`config.mk`:
```
export PLATFORM = asap7
export DESIGN_NAME = led_blink_driver_flat
export DESIGN_NICKNAME = d
export VERILOG_FILES = /design/src/rtl/led_blink_pkg.sv /design/src/rtl/led_blink_if.sv /design/src/rtl/led_blink_timer.sv /design/src/rtl/led_blink_driver.sv /design/src/flat_wrapper.sv
export SDC_FILE = /design/constraint.sdc
export NUM_CORES = 1
export LEC_CHECK = 0
export BUFFER_PORTS_ARGS = -buffer_cell BUFx2_ASAP7_75t_R
export CAP_MARGIN = 20
export CELL_PAD_IN_SITES_DETAIL_PLACEMENT = 1
export CELL_PAD_IN_SITES_GLOBAL_PLACEMENT = 1
export CORE_MARGIN = 1.5
export CORE_UTILIZATION = 25
export CORNER = WC
export CTS_CLUSTER_SIZE = 30
export DETAILED_ROUTE_END_ITERATION = 10
export HOLD_SLACK_MARGIN = 8.0
export PLACE_DENSITY_LB_ADDON = 0.1
export SLEW_MARGIN = 20
export SYNTH_ARGS = -nofsm -noshare
export SYNTH_HDL_FRONTEND = slang
export SYNTH_SLANG_ARGS = --single-unit
export TNS_END_PERCENT = 50
```
`constraint.sdc`:
```
# times in ps, capacitances in fF
create_clock -name clk -period 465 [get_ports clk]
set_input_delay 46.5 -clock clk [delete_from_list [all_inputs] [get_ports clk]]
set_output_delay 46.5 -clock clk [all_outputs]
set_load 10 [all_outputs]
```
`src/rtl/led_blink_pkg.sv`:
```
// Shared definitions for the LED blink driver.
//   state_t        : FSM encoding (ST_IDLE / ST_ON / ST_OFF)
//   *_DEF          : default timing for the 100 MHz board clock
//   *_SIM          : reduced timing for simulation
package led_blink_pkg;

  typedef enum logic [1:0] {
    ST_IDLE = 2'd0,
    ST_ON   = 2'd1,
    ST_OFF  = 2'd2
  } state_t;

  localparam int unsigned ON_CYCLES_DEF  = 25_000_000;
  localparam int unsigned OFF_CYCLES_DEF = 10_000_000;
  localparam int unsigned PEND_W_DEF     = 3;
  localparam int unsigned CNT_W_DEF      = 25;

  localparam int unsigned ON_CYCLES_SIM  = 4;
  localparam int unsigned OFF_CYCLES_SIM = 2;
  localparam int unsigned PEND_W_SIM     = 2;
  localparam int unsigned CNT_W_SIM      = 3;

endpackage

```
`src/rtl/led_blink_if.sv`:
```
// Signal bundle between the game-logic pulse source and the LED blink driver.
//   trig    : event pulse, one event per cycle high
//   clr_ovf : clears the sticky overflow flag
//   led     : LED drive, 1 = lit
//   busy    : driver is not idle
//   pending : queued events not yet started
//   ovf     : sticky, an event was dropped
// master = event source / observer, slave = the driver.
interface led_blink_if #(
  parameter int unsigned PEND_W = 3
) ();
  logic              trig;
  logic              clr_ovf;
  logic              led;
  logic              busy;
  logic [PEND_W-1:0] pending;
  logic              ovf;

  modport master (
    output trig, clr_ovf,
    input  led, busy, pending, ovf
  );

  modport slave (
    input  trig, clr_ovf,
    output led, busy, pending, ovf
  );
endinterface

```
`src/rtl/led_blink_timer.sv`:
```
// Down-counter shared by the ON and OFF phases.
//   clk, rst  : clock, synchronous active-high reset (count -> 0)
//   load      : load load_val this cycle
//   load_val  : reload value
//   done      : count is zero
// The counter stops at zero and never wraps; it only moves again on a load.
module led_blink_timer #(
  parameter int unsigned CNT_W = 25
) (
  input  logic             clk,
  input  logic             rst,
  input  logic             load,
  input  logic [CNT_W-1:0] load_val,
  output logic             done
);

  logic [CNT_W-1:0] cnt;

  always_ff @(posedge clk) begin
    if (rst) begin
      cnt <= '0;
    end else if (load) begin
      cnt <= load_val;
    end else if (cnt != '0) begin
      cnt <= cnt - 1'b1;
    end
  end

  assign done = (cnt == '0);

endmodule

```
`src/rtl/led_blink_driver.sv`:
```
// LED blink driver: turns 1-cycle event pulses into visible blinks of
// ON_CYCLES lit followed by an enforced OFF_CYCLES dark gap. Events arriving
// while busy are counted and replayed one blink each.
//   clk, rst : clock, synchronous active-high reset (priority over all inputs)
//   bus      : led_blink_if.slave (trig, clr_ovf in; led, busy, pending, ovf out)
// Optional macro LED_RETRIGGER_EN: trig during ON stretches the current blink
// (timer reload) instead of queueing; trig during OFF still queues.
//
// state   | meaning
// ST_IDLE | LED dark, nothing in flight
// ST_ON   | LED lit, timer counting the ON phase
// ST_OFF  | LED dark, timer counting the mandatory gap
module led_blink_driver
  import led_blink_pkg::*;
#(
  parameter int unsigned ON_CYCLES  = ON_CYCLES_DEF,
  parameter int unsigned OFF_CYCLES = OFF_CYCLES_DEF,
  parameter int unsigned PEND_W     = PEND_W_DEF,
  parameter int unsigned CNT_W      = CNT_W_DEF
) (
  input  logic        clk,
  input  logic        rst,
  led_blink_if.slave  bus
);

  localparam logic [PEND_W-1:0] PEND_MAX = '1;
  localparam logic [CNT_W-1:0]  ON_LOAD  = CNT_W'(ON_CYCLES - 1);
  localparam logic [CNT_W-1:0]  OFF_LOAD = CNT_W'(OFF_CYCLES - 1);

  state_t            state, state_nxt;
  logic [PEND_W-1:0] pend, pend_nxt;
  logic              ovf_q, ovf_nxt;
  logic              led_q, busy_q;
  logic              tmr_load;
  logic [CNT_W-1:0]  tmr_val;
  logic              tmr_done;
  logic              enq, deq, drop;

  led_blink_timer #(.CNT_W(CNT_W)) u_timer (
    .clk      (clk),
    .rst      (rst),
    .load     (tmr_load),
    .load_val (tmr_val),
    .done     (tmr_done)
  );

  always_comb begin
    state_nxt = state;
    pend_nxt  = pend;
    ovf_nxt   = ovf_q;
    tmr_load  = 1'b0;
    tmr_val   = ON_LOAD;
    enq       = 1'b0;
    deq       = 1'b0;
    drop      = 1'b0;

    case (state)
      ST_IDLE: begin
        // IDLE can hold a queued event left by a trig on the last OFF cycle.
        // A trig arriving with a non-empty queue goes to the back of it.
        if (bus.trig || (pend != '0)) begin
          state_nxt = ST_ON;
          tmr_load  = 1'b1;
          tmr_val   = ON_LOAD;
          deq       = (pend != '0);
          enq       = bus.trig && (pend != '0);
        end
      end
      ST_ON: begin
`ifdef LED_RETRIGGER_EN
        if (bus.trig) begin
          tmr_load = 1'b1;
          tmr_val  = ON_LOAD;
        end else if (tmr_done) begin
          state_nxt = ST_OFF;
          tmr_load  = 1'b1;
          tmr_val   = OFF_LOAD;
        end
`else
        enq = bus.trig;
        if (tmr_done) begin
          state_nxt = ST_OFF;
          tmr_load  = 1'b1;
          tmr_val   = OFF_LOAD;
        end
`endif
      end
      ST_OFF: begin
        enq = bus.trig;
        if (tmr_done) begin
          if (pend != '0) begin
            state_nxt = ST_ON;
            tmr_load  = 1'b1;
            tmr_val   = ON_LOAD;
            deq       = 1'b1;
          end else begin
            state_nxt = ST_IDLE;
          end
        end
      end
      default: state_nxt = ST_IDLE;
    endcase

    // A simultaneous dequeue frees a slot, so saturation only drops without one.
    drop = enq && !deq && (pend == PEND_MAX);
    if (enq && !deq && !drop) begin
      pend_nxt = pend + 1'b1;
    end else if (deq && !enq) begin
      pend_nxt = pend - 1'b1;
    end

    if (bus.clr_ovf) ovf_nxt = 1'b0;
    if (drop)        ovf_nxt = 1'b1;
  end

  always_ff @(posedge clk) begin
    if (rst) begin
      state  <= ST_IDLE;
      pend   <= '0;
      ovf_q  <= 1'b0;
      led_q  <= 1'b0;
      busy_q <= 1'b0;
    end else begin
      state  <= state_nxt;
      pend   <= pend_nxt;
      ovf_q  <= ovf_nxt;
      led_q  <= (state_nxt == ST_ON);
      busy_q <= (state_nxt != ST_IDLE);
    end
  end

  assign bus.led     = led_q;
  assign bus.busy    = busy_q;
  assign bus.pending = pend;
  assign bus.ovf     = ovf_q;

endmodule
```
`src/flat_wrapper.sv`:
```
// flat-port wrapper written by rule: the top's interface ports become plain ports
module led_blink_driver_flat import led_blink_pkg::*;
#(
  parameter int unsigned ON_CYCLES  = ON_CYCLES_DEF,
  parameter int unsigned OFF_CYCLES = OFF_CYCLES_DEF,
  parameter int unsigned PEND_W     = PEND_W_DEF,
  parameter int unsigned CNT_W      = CNT_W_DEF
)
  (clk, rst, bus_trig, bus_clr_ovf, bus_led, bus_busy, bus_pending, bus_ovf);
  led_blink_if #(.PEND_W(PEND_W)) bus_i ();
  input  logic clk;
  input  logic rst;
  input wire logic [$bits(bus_i.trig)-1:0] bus_trig;
  input wire logic [$bits(bus_i.clr_ovf)-1:0] bus_clr_ovf;
  output wire logic [$bits(bus_i.led)-1:0] bus_led;
  output wire logic [$bits(bus_i.busy)-1:0] bus_busy;
  output wire logic [$bits(bus_i.pending)-1:0] bus_pending;
  output wire logic [$bits(bus_i.ovf)-1:0] bus_ovf;
  assign bus_i.trig = bus_trig;
  assign bus_i.clr_ovf = bus_clr_ovf;
  assign bus_led = bus_i.led;
  assign bus_busy = bus_i.busy;
  assign bus_pending = bus_i.pending;
  assign bus_ovf = bus_i.ovf;
  led_blink_driver #(.ON_CYCLES(ON_CYCLES), .OFF_CYCLES(OFF_CYCLES), .PEND_W(PEND_W), .CNT_W(CNT_W)) u_core (.clk(clk), .rst(rst), .bus(bus_i));
endmodule
```
==> results of run 1 <==
[through the flow]
step	cells	cell area (sq um)	hold slack [ps]	power [W]	setup slack (ps)
after floorplan	203	27.3	66.2	0.000152	18.9
after global placement	297	30.6	89.1	0.000164	26.7
after detailed placement	297	30.6	90.0	0.000164	18.0
after global routing	305	31.3	18.2	0.000206	-0.256
after CTS	305	31.2	20.9	0.000200	10.4
final	305	31.3	21.4	0.000198	16.6
[metal layers]
metal / track usage (%) / part of all wire (%)
M7: 0 / 0
M6: 0 / 0
M5: 1.02 / 1.7
M4: 1.25 / 3.9
M3: 8.41 / 49
M2: 9.40 / 46
[critical path: stages, from the launching register on]
cell      delay, ps
DFFHQNx1        101
AND5x1           58
AND2x2           52
NAND3x1          45
BUFx3            51
AND4x1           50
OA31x2           40
OA21x2           31
[power by group]
part	internal (W)	total (W)	switching (W)
combinational	0.0000387	0.0000779	0.0000389
clock	0.0000147	0.0000366	0.0000219
sequential	0.0000771	0.0000832	0.00000600
[worst paths after layout]
kind	cells past startpoint	startpoint	end	slack (ps)
hold / removal	4	bus_clr_ovf	u_core.bus.ovf$_SDFFE_PP0P_	21
hold reg to reg	2	u_core.bus.ovf$_SDFFE_PP0P_	u_core.bus.ovf$_SDFFE_PP0P_	101
setup reg to reg	7	u_core.u_timer.cnt[17]$_SDFFE_PP0P_	u_core.bus.pending[0]$_SDFFE_PP0P_	17
setup / recovery	7	u_core.u_timer.cnt[17]$_SDFFE_PP0P_	u_core.bus.pending[0]$_SDFFE_PP0P_	17
[registers in the layout, indices dropped and copies added (netlist names)]
name and flops:
u_core.bus.busy 1, u_core.bus.ovf 1, u_core.bus.pending 3, u_core.state 2
u_core.u_timer.cnt 25
[logic make-up (layout without fill, tap and decap cells)]
family                    count (synthesis)  in the layout  share of synthesized area, %
buffers and inverters                    25             51                          5.99
AOI/OAI and AO/OA                        60             60                          24.3
and+or+nand+nor                          71             71                          26.5
DFF                                      32             32                          34.2
xor gates and xnor gates                 15             15                          8.98
[cells in the final DEF (no fill, tap or decap)]
master    synthesis  layout
DFFHQNx1         32      32
AND3x4            2       2
OA21x2           32      32
OA31x2            1       1
INVx1            14      13
AND4x1            5       5
AO32x1            3       3
OR3x1             5       5
AND2x4            1       1
AND5x2            1       1
XNOR2x2          11      11
AND3x1           12      12
OR5x1             1       1
OA211x2           7       7
AOI211x1          1       1
OR2x2             1       1
OR4x1             2       2
BUFx4f            0       2
INVx2             2       3
AND4x2            5       5
BUFx3             2       2
OAI21x1           3       3
BUFx2             4      31
NAND3x1           2       2
AND2x2           16      16
XOR2x2            1       1
XNOR2x1           3       3
NOR2x1            8       8
OAI22x1           1       1
AO21x1            3       3
NAND2x1           7       7
AOI21x1           9       9
AND5x1            3       3
[what timing repair did]
| item | CTS | global route |
|---|---|---|
| gates resized for setup | 0 | 1 |
| endpoints found under the setup margin | 0 | 6 |
| hold buffers | 1 | 0 |
| hold endpoints to repair | 1 | 0 |
[cell type report]
cell class / count / area, sq um / share of cell area [%]
Multi-Input combinational cell: 146 / 16.3 / 52.1
Timing Repair Buffer: 28 / 2.07 / 6.62
Inverter: 16 / 0.744 / 2.38
Clock buffer: 7 / 0.598 / 1.91
Tap cell: 76 / 2.22 / 7.09
Sequential cell: 32 / 9.33 / 29.9
==> results.json, run 1 <==
{
  "overflow": 0,
  "syn_inst": 203,
  "num_antenna_cells": 0,
  "ys_types": 33,
  "wl_m2_microns": 269,
  "synth_top_area_cell": "DFFHQNx1",
  "start_kind": "register",
  "required_ps": 523,
  "drt-initial-drc-count": 48,
  "clock_latency_ps": 78,
  "hold_path.class": "primary input to register",
  "grt_pass1_vias": 1904,
  "h-tree-depth": 2,
  "peakVddDrop_v": 0.00227,
  "rsz0062_at_grt": "yes",
  "ys_top_cells_by_area": "DFFHQNx1 (34%), OA21x2 (12%), XNOR2x2 (6.5%), AND2x2 (5.1%), AND3x1 (3.9%)",
  "worstSetupPathType": "register to register",
  "fin_util_pct": 29.2,
  "synth_area_per_cell_sq_um": 0.134,
  "cts_max_path_buffers": 2,
  "crit_path_end_kind": "register",
  "routed-wl-m3_microns": 286,
  "cp_max_fo": 6,
  "cts.sinks": 32,
  "io-pin-count": 10,
  "grt_pass1_wl_microns": 952,
  "grt_util_all_layers_pct": 4.15,
  "die_h_microns": 13.4,
  "cts_root_buffer": "BUFx2",
  "avgViaCountPerCell": 6.12,
  "yosysWarningCount": 1,
  "max_freq_ghz": 2.23,
  "worst_pin_slew_ps": 108,
  "synth_top_area_share_pct": 34.2,
  "drive_above_1_share_pct": 50.7,
  "drc": 0,
  "core_sq_um": 107,
  "status": "finished clean",
  "setup_tns_ps": 0,
  "powerDensity_nw_per_um2": 6330,
  "gp_congestion": 0.517,
  "cts_setup_buffers": 0,
  "vias": 1867,
  "hold_viol_final": 0,
  "slew-limit-headroom_pct": 66.1,
  "ys_seq_area_share_pct": 34.2,
  "fillers": 591,
  "drt-total-wl_microns": 589,
  "min_period_ps": 448,
  "clkSlewWorstSetupHoldPaths_ps": 48,
  "syn_nets": 207,
  "cts_inserted_buffers": 5,
  "ant_nets": 0,
  "skew_ps": 8.42,
  "grt_max_degree": 13,
  "drv_slew": 0,
  "synth_commonest_cells": "DFFHQNx1 (32), OA21x2 (32), AND2x2 (16)",
  "drv_cap": 0,
  "synth_ff_type": "DFFHQNx1",
  "syn_to_final_growth_pct": 14.7,
  "hpwl_microns": 458,
  "firstDrtPassIters": 2,
  "final_nets": 233,
  "wire_per_inst_microns": 1.93,
  "port_buffers": 9,
  "floorplan.die_area_sq_um": 181,
  "syn-cell-area_sq_um": 27.3,
  "cp_data_arrival_time_ps": 506,
  "m4_wirelength_microns": 23,
  "min_period_over_period_pct": 96.4,
  "cts_tree": "built",
  "setup_viol": 0,
  "die_w_microns": 13.4,
  "yosys_register_bits": 32,
  "rows": 38,
  "leakagePower_nw": 377,
  "synth-async-reset-ratio_pct": 0,
  "initial_core_util_pct": 25.5
}
Note: power is estimated with default switching activity, not from simulation.
==> run 2, diff against run 1 <==
==> constraint.sdc (replaced) <==
# times in ps, capacitances in fF
create_clock -name clk -period 481 [get_ports clk]
set_input_delay 96.2 -clock clk [delete_from_list [all_inputs] [get_ports clk]]
set_output_delay 96.2 -clock clk [all_outputs]
set_load 10 [all_outputs]
==> results.json, run 2 (synthesis gave the netlist of run 1 again) <==
{
  "status": "finished clean",
  "grt_util_all_layers_pct": 4.13,
  "rsz0062_at_grt": "no",
  "register_area_sq_um": 9.33,
  "cts_root_buffer": "BUFx2",
  "hold_path.class": "primary input to register",
  "hpwl_microns": 464,
  "slew-limit-headroom_pct": 55.2,
  "cts.sinks": 32,
  "multi_input_area_sq_um": 16.3,
  "largest_reg_flops": 25,
  "cp_max_fo": 6,
  "cts_setup_buffers": 0,
  "avgViaCountPerCell": 6.06,
  "crit_chain": "AND5x1 > AND2x2 > AND4x2 > OAI21x1 > INVx1 > OA21x2",
  "required_ps": 534,
  "worstSetupPathType": "register to register",
  "drc": 0,
  "port_buffers": 9,
  "whs_ps": 45.7,
  "num_antenna_cells": 0,
  "drt-total-wl_microns": 587,
  "wire_per_inst_microns": 1.95,
  "slowest_delay_ps": 98,
  "cts_tree": "built",
  "m4_wirelength_microns": 28,
  "firstDrtPassIters": 2,
  "io-pin-count": 10,
  "skew_ps": 10.6,
  "min_period_over_period_pct": 95.0,
  "layout_common_cells": "OA21x2 (32), DFFHQNx1 (32), BUFx2 (29)",
  "drv_cap": 0,
  "hold_viol_final": 0,
  "slowest_stage": "DFFHQNx1",
  "cts_hold_buf": 0,
  "initial_core_util_pct": 25.5,
  "die_h_microns": 13.4,
  "drt-initial-drc-count": 42,
  "syn_to_final_growth_pct": 13.6,
  "gp_congestion": 0.526,
  "clock_latency_ps": 78,
  "setup_viol": 0,
  "leakagePower_nw": 372,
  "core_sq_um": 107,
  "top_layer": "M5",
  "setup_tns_ps": 0,
  "drv_slew": 0,
  "rows": 38,
  "grt_max_degree": 13,
  "wl_m2_microns": 243,
  "max_freq_ghz": 2.19,
  "worst_pin_slew_ps": 143,
  "peakVddDrop_v": 0.00158,
  "ant_nets": 0,
  "overflow": 0,
  "grt_pass1_vias": 1844,
  "powerDensity_nw_per_um2": 6250,
  "cts_resized": 0,
  "clkSlewWorstSetupHoldPaths_ps": 53,
  "fillers": 588,
  "cts_max_path_buffers": 2,
  "vias": 1825,
  "floorplan.die_area_sq_um": 181,
  "cts_inserted_buffers": 5,
  "grt_pass1_wl_microns": 942,
  "routed-wl-m3_microns": 307,
  "min_period_ps": 457,
  "drive_above_1_share_pct": 49.3,
  "cp_data_arrival_time_ps": 510,
  "top_register": "u_core.u_timer.cnt",
  "crit_path_end_kind": "register",
  "die_w_microns": 13.4,
  "final_nets": 228,
  "h-tree-depth": 2,
  "start_kind": "register"
}
==> run 2: cell count changes in the layout (fill, tap and decap cells not counted), sizes merged <==
cell / change
INV: +1
BUF: -5
==> run 2: power breakdown <==
group,leakage (nW),internal [W],switching (W),total [W]
registers,89.2,0.0000746,0.00000615,0.0000808
logic,271,0.0000367,0.0000371,0.0000741
clock network,11.0,0.0000174,0.0000214,0.0000388
==> run 2: final timing paths <==
kind	from	cells past startpoint	to	slack (ps)
setup / recovery	u_core.u_timer.cnt[19]$_SDFFE_PP0P_	6	u_core.u_timer.cnt[13]$_SDFFE_PP0P_	24
hold / removal	bus_clr_ovf	3	u_core.bus.ovf$_SDFFE_PP0P_	46
setup reg to reg	u_core.u_timer.cnt[19]$_SDFFE_PP0P_	6	u_core.u_timer.cnt[13]$_SDFFE_PP0P_	24
hold reg to reg	u_core.bus.ovf$_SDFFE_PP0P_	2	u_core.bus.ovf$_SDFFE_PP0P_	100
==> run 2: area by class of cell <==
| cell class | count | share of cell area [%] |
|---|---|---|
| Tap cell | 76 | 7.16 |
| Multi-Input combinational cell | 146 | 52.6 |
| Sequential cell | 32 | 30.1 |
| Inverter | 16 | 2.35 |
| Clock inverter | 1 | 0.235 |
| Clock buffer | 7 | 2.07 |
| Timing Repair Buffer | 23 | 5.41 |
==> run 2: worst max-delay path, delay by kind of cell, from the launching register on <==
| family | cells | cell delay, ps |
|---|---|---|
| AND/OR/NAND/NOR | 3 | 205 |
| flip-flops | 1 | 98 |
| AO/OA/AOI/OAI | 2 | 82 |
| buffers and inverters | 1 | 45 |
==> run 2: stage by stage <==
stage | worst slack (ps) | instances | util, % | total power [W] | instance area (sq um)
final | 24.0 | 301 | 29.0 | 0.000194 | 31.0
after detailed placement | 32.9 | 293 | 28.3 | 0.000158 | 30.3
after floorplan | 34.9 | 203 | - | 0.000147 | 27.3
after global placement | 39.9 | 293 | 28.3 | 0.000158 | 30.3
after CTS | 21.5 | 301 | 29.0 | 0.000196 | 31.0
after global routing | 7.69 | 301 | 29.0 | 0.000202 | 31.0
==> run 2: metal layers <==
layer,track usage [%],vias to the layer above
M1,-,758
M6,0,0
M3,9.03,35
M2,8.55,1026
M5,0.926,0
M7,0,-
M4,1.34,6
==> run 3, diff against run 2 <==
ABC_AREA = 1   (was not set)
PLACE_DENSITY = 0.55   (was not set)
PLACE_DENSITY_LB_ADDON = not set   (was 0.1)
==> results.json, run 3 <==
{
  "yosysMostFrequentCell": "DFFHQNx1",
  "yosysWarningCount": 1,
  "drv_cap": 0,
  "port_buffers": 9,
  "synth_ff_type": "DFFHQNx1",
  "synth_commonest_cells": "DFFHQNx1 (32), NAND2x1 (26), INVx1 (25)",
  "p_switching_w": 0.000143,
  "rsz0062_at_grt": "no",
  "slowest_delay_ps": 95,
  "final_common_cell": "DFFHQNx1",
  "synth_area_per_cell_sq_um": 0.127,
  "drt-initial-drc-count": 17,
  "status": "finished clean",
  "min_period_ps": 453,
  "synth_top_area_cell": "DFFHQNx1",
  "hold_depth": 4,
  "wire_per_inst_microns": 1.57,
  "cts_tree": "built",
  "hpwl_microns": 416,
  "cts_setup_buffers": 0,
  "setup_viol": 0,
  "drt-total-wl_microns": 530,
  "synth_top_area_share_pct": 32.5,
  "syn_nets": 230,
  "drc": 0,
  "grt_pass1_wl_microns": 890,
  "fin_util_pct": 30.0,
  "syn_inst": 226,
  "design_area_sq_um": 33.7,
  "worstSetupPathType": "register to register",
  "io-pin-count": 10,
  "syn_to_final_growth_pct": 17.5,
  "cts_root_buffer": "BUFx4",
  "rr_worst_depth": 9,
  "p_comb_share_pct": 55.5,
  "skew_ps": 4.73,
  "avgViaCountPerCell": 5.49,
  "slowest_stage": "DFFHQNx1",
  "hold_path.class": "primary input to register",
  "drv_slew": 0,
  "ys_top_cells_by_area": "DFFHQNx1 (33%), AOI21x1 (8.5%), NAND2x1 (7.9%), NOR2x1 (7.3%), XOR2x2 (6.1%)",
  "cp_data_arrival_time_ps": 529,
  "ys_types": 25,
  "cp_max_fo": 6,
  "grt_util_all_layers_pct": 3.60,
  "layout_common_cells": "DFFHQNx1 (32), BUFx2 (27), INVx1 (25), NAND2x1 (25), NOR2x1 (24)",
  "cp.depth": 9,
  "worst_pin_slew_ps": 149,
  "required_ps": 557,
  "power_frac_seq_pct": 31.3,
  "cts.sinks": 32,
  "min_period_over_period_pct": 94.3,
  "peakVddDrop_v": 0.00214,
  "clock_latency_ps": 79,
  "syn-cell-area_sq_um": 28.7,
  "fillers": 641,
  "r2r_slack_ps": 28,
  "min_from": "bus_clr_ovf",
  "initial_core_util_pct": 25.5,
  "grt_max_degree": 23,
  "ant_nets": 0,
  "top_register": "u_core.u_timer.cnt",
  "leakagePower_nw": 361,
  "slew-limit-headroom_pct": 53.5,
  "largest_reg_flops": 25,
  "powerDensity_nw_per_um2": 9830,
  "drive_above_1_share_pct": 32.7,
  "crit_path_frequent_cell": "NAND2x1",
  "cp_num_buf_inv": 1,
  "rows": 39,
  "place_area_sq_um": 32.8,
  "synth-async-reset-ratio_pct": 0,
  "floorplan.die_area_sq_um": 188,
  "cts_max_path_buffers": 2,
  "timing.rr.end": "u_core.u_timer.cnt[16]$_SDFFE_PP0P_",
  "start_kind": "register",
  "overflow": 0,
  "die_h_microns": 13.7,
  "crit_path_end_kind": "register",
  "hold_viol_final": 0,
  "die_w_microns": 13.7,
  "clkSlewWorstSetupHoldPaths_ps": 33,
  "core_sq_um": 113,
  "cts_inserted_buffers": 5,
  "final_nets": 263,
  "crit_chain": "NAND2x1 > NOR2x1 > NAND2x1 > NOR2x2 > AOI21x1 > OAI22x1 > BUFx3 > OR3x1 > AND2x2",
  "setup_tns_ps": 0,
  "worst_hold_path.endpoint": "u_core.bus.ovf$_SDFFE_PP0P_",
  "max_freq_ghz": 2.21,
  "pwr-share-clk_pct": 13.2,
  "h-tree-depth": 2,
  "path_delay_family": "simple AND/OR/NAND/NOR gates",
  "intPower_w": 0.000188,
  "firstDrtPassIters": 2,
  "ys_seq_area_share_pct": 32.5,
  "vias": 1855,
  "swShare_pct": 43.1,
  "reg2reg_from": "u_core.u_timer.cnt[15]$_SDFFE_PP0P_",
  "num_antenna_cells": 0,
  "gp_congestion": 0.512,
  "yosys_register_bits": 32,
  "grt_pass1_vias": 1899
}
## run 3: final cells by class
type / count / area [sq um] / area share, %
Multi-Input combinational cell: 162 / 17.8 / 52.7
Sequential cell: 32 / 9.33 / 27.7
Tap cell: 78 / 2.27 / 6.74
Timing Repair Buffer: 30 / 2.23 / 6.61
Inverter: 28 / 1.28 / 3.80
Clock inverter: 1 / 0.0729 / 0.216
Clock buffer: 7 / 0.744 / 2.20
## run 3: power groups by stage
| stage | combinational (W) | clock, W | sequential, W |
|---|---|---|---|
| after floorplan | 0.000154 | 0 | 0.000108 |
| after global placement | 0.000184 | 0 | 0.000106 |
| after detailed placement | 0.000185 | 0 | 0.000106 |
| after CTS | 0.000185 | 0.0000449 | 0.000104 |
| after global routing | 0.000195 | 0.0000467 | 0.000105 |
| final | 0.000184 | 0.0000436 | 0.000104 |
## run 3: what timing repair did
action	in CTS	in global routing
resized for setup	0	3
setup endpoints to repair	0	11
hold buffers	0	0
endpoints found under the hold margin	0	0
## run 3: worst max path at each step
| stage | start | end | slack, ps |
|---|---|---|---|
| after floorplan | u_core.u_timer.cnt[2]$_SDFFE_PP0P_ | u_core.u_timer.cnt[4]$_SDFFE_PP0P_ | 0.3 |
| after global placement | u_core.u_timer.cnt[15]$_SDFFE_PP0P_ | u_core.bus.busy$_SDFF_PP0_ | 11 |
| after detailed placement | u_core.u_timer.cnt[15]$_SDFFE_PP0P_ | u_core.bus.busy$_SDFF_PP0_ | 15 |
| after CTS | u_core.u_timer.cnt[10]$_SDFFE_PP0P_ | u_core.bus.busy$_SDFF_PP0_ | 10 |
| after global routing | u_core.u_timer.cnt[17]$_SDFFE_PP0P_ | u_core.u_timer.cnt[10]$_SDFFE_PP0P_ | 3 |
| final | u_core.u_timer.cnt[15]$_SDFFE_PP0P_ | u_core.u_timer.cnt[16]$_SDFFE_PP0P_ | 28 |
## run 3: per-layer routing
metal / vias up / wire, microns / track usage, % / share of wire (%)
M7: - / 0 / 0 / 0
M6: 0 / 0 / 0 / 0
M5: 0 / 7 / 0.889 / 1.3
M4: 8 / 21 / 1.38 / 4.0
M3: 36 / 257 / 7.06 / 48
M2: 1017 / 244 / 8.17 / 46
M1: 794 / - / - / -
## run 3: kinds of logic after synthesis
kind of cell / synth area share, %
and+or+nand+nor: 35.6
AOI/OAI and AO/OA: 18.9
DFF: 32.5
buffers and inverters: 5.69
xor gates and xnor gates: 7.27
## run 3: through the flow
step                worst slack, ps  total power [W]  cells  hold WS (ps)
global placement               11.4         0.000291    330           111
detailed placement             14.8         0.000291    330           111
global route                   3.16         0.000346    338          75.2
finish                         27.6         0.000331    338          76.1
CTS                            9.76         0.000334    338          74.7
floorplan                     0.333         0.000262    226           106
## run 3: worst register-to-register path, stage by stage, from the launching register on
cell      delay (ps)
DFFHQNx1          95
NAND2x1           36
NOR2x1            30
NAND2x1           32
NOR2x2            35
AOI21x1           46
OAI22x1           49
BUFx3             53
OR3x1             45
AND2x2            30
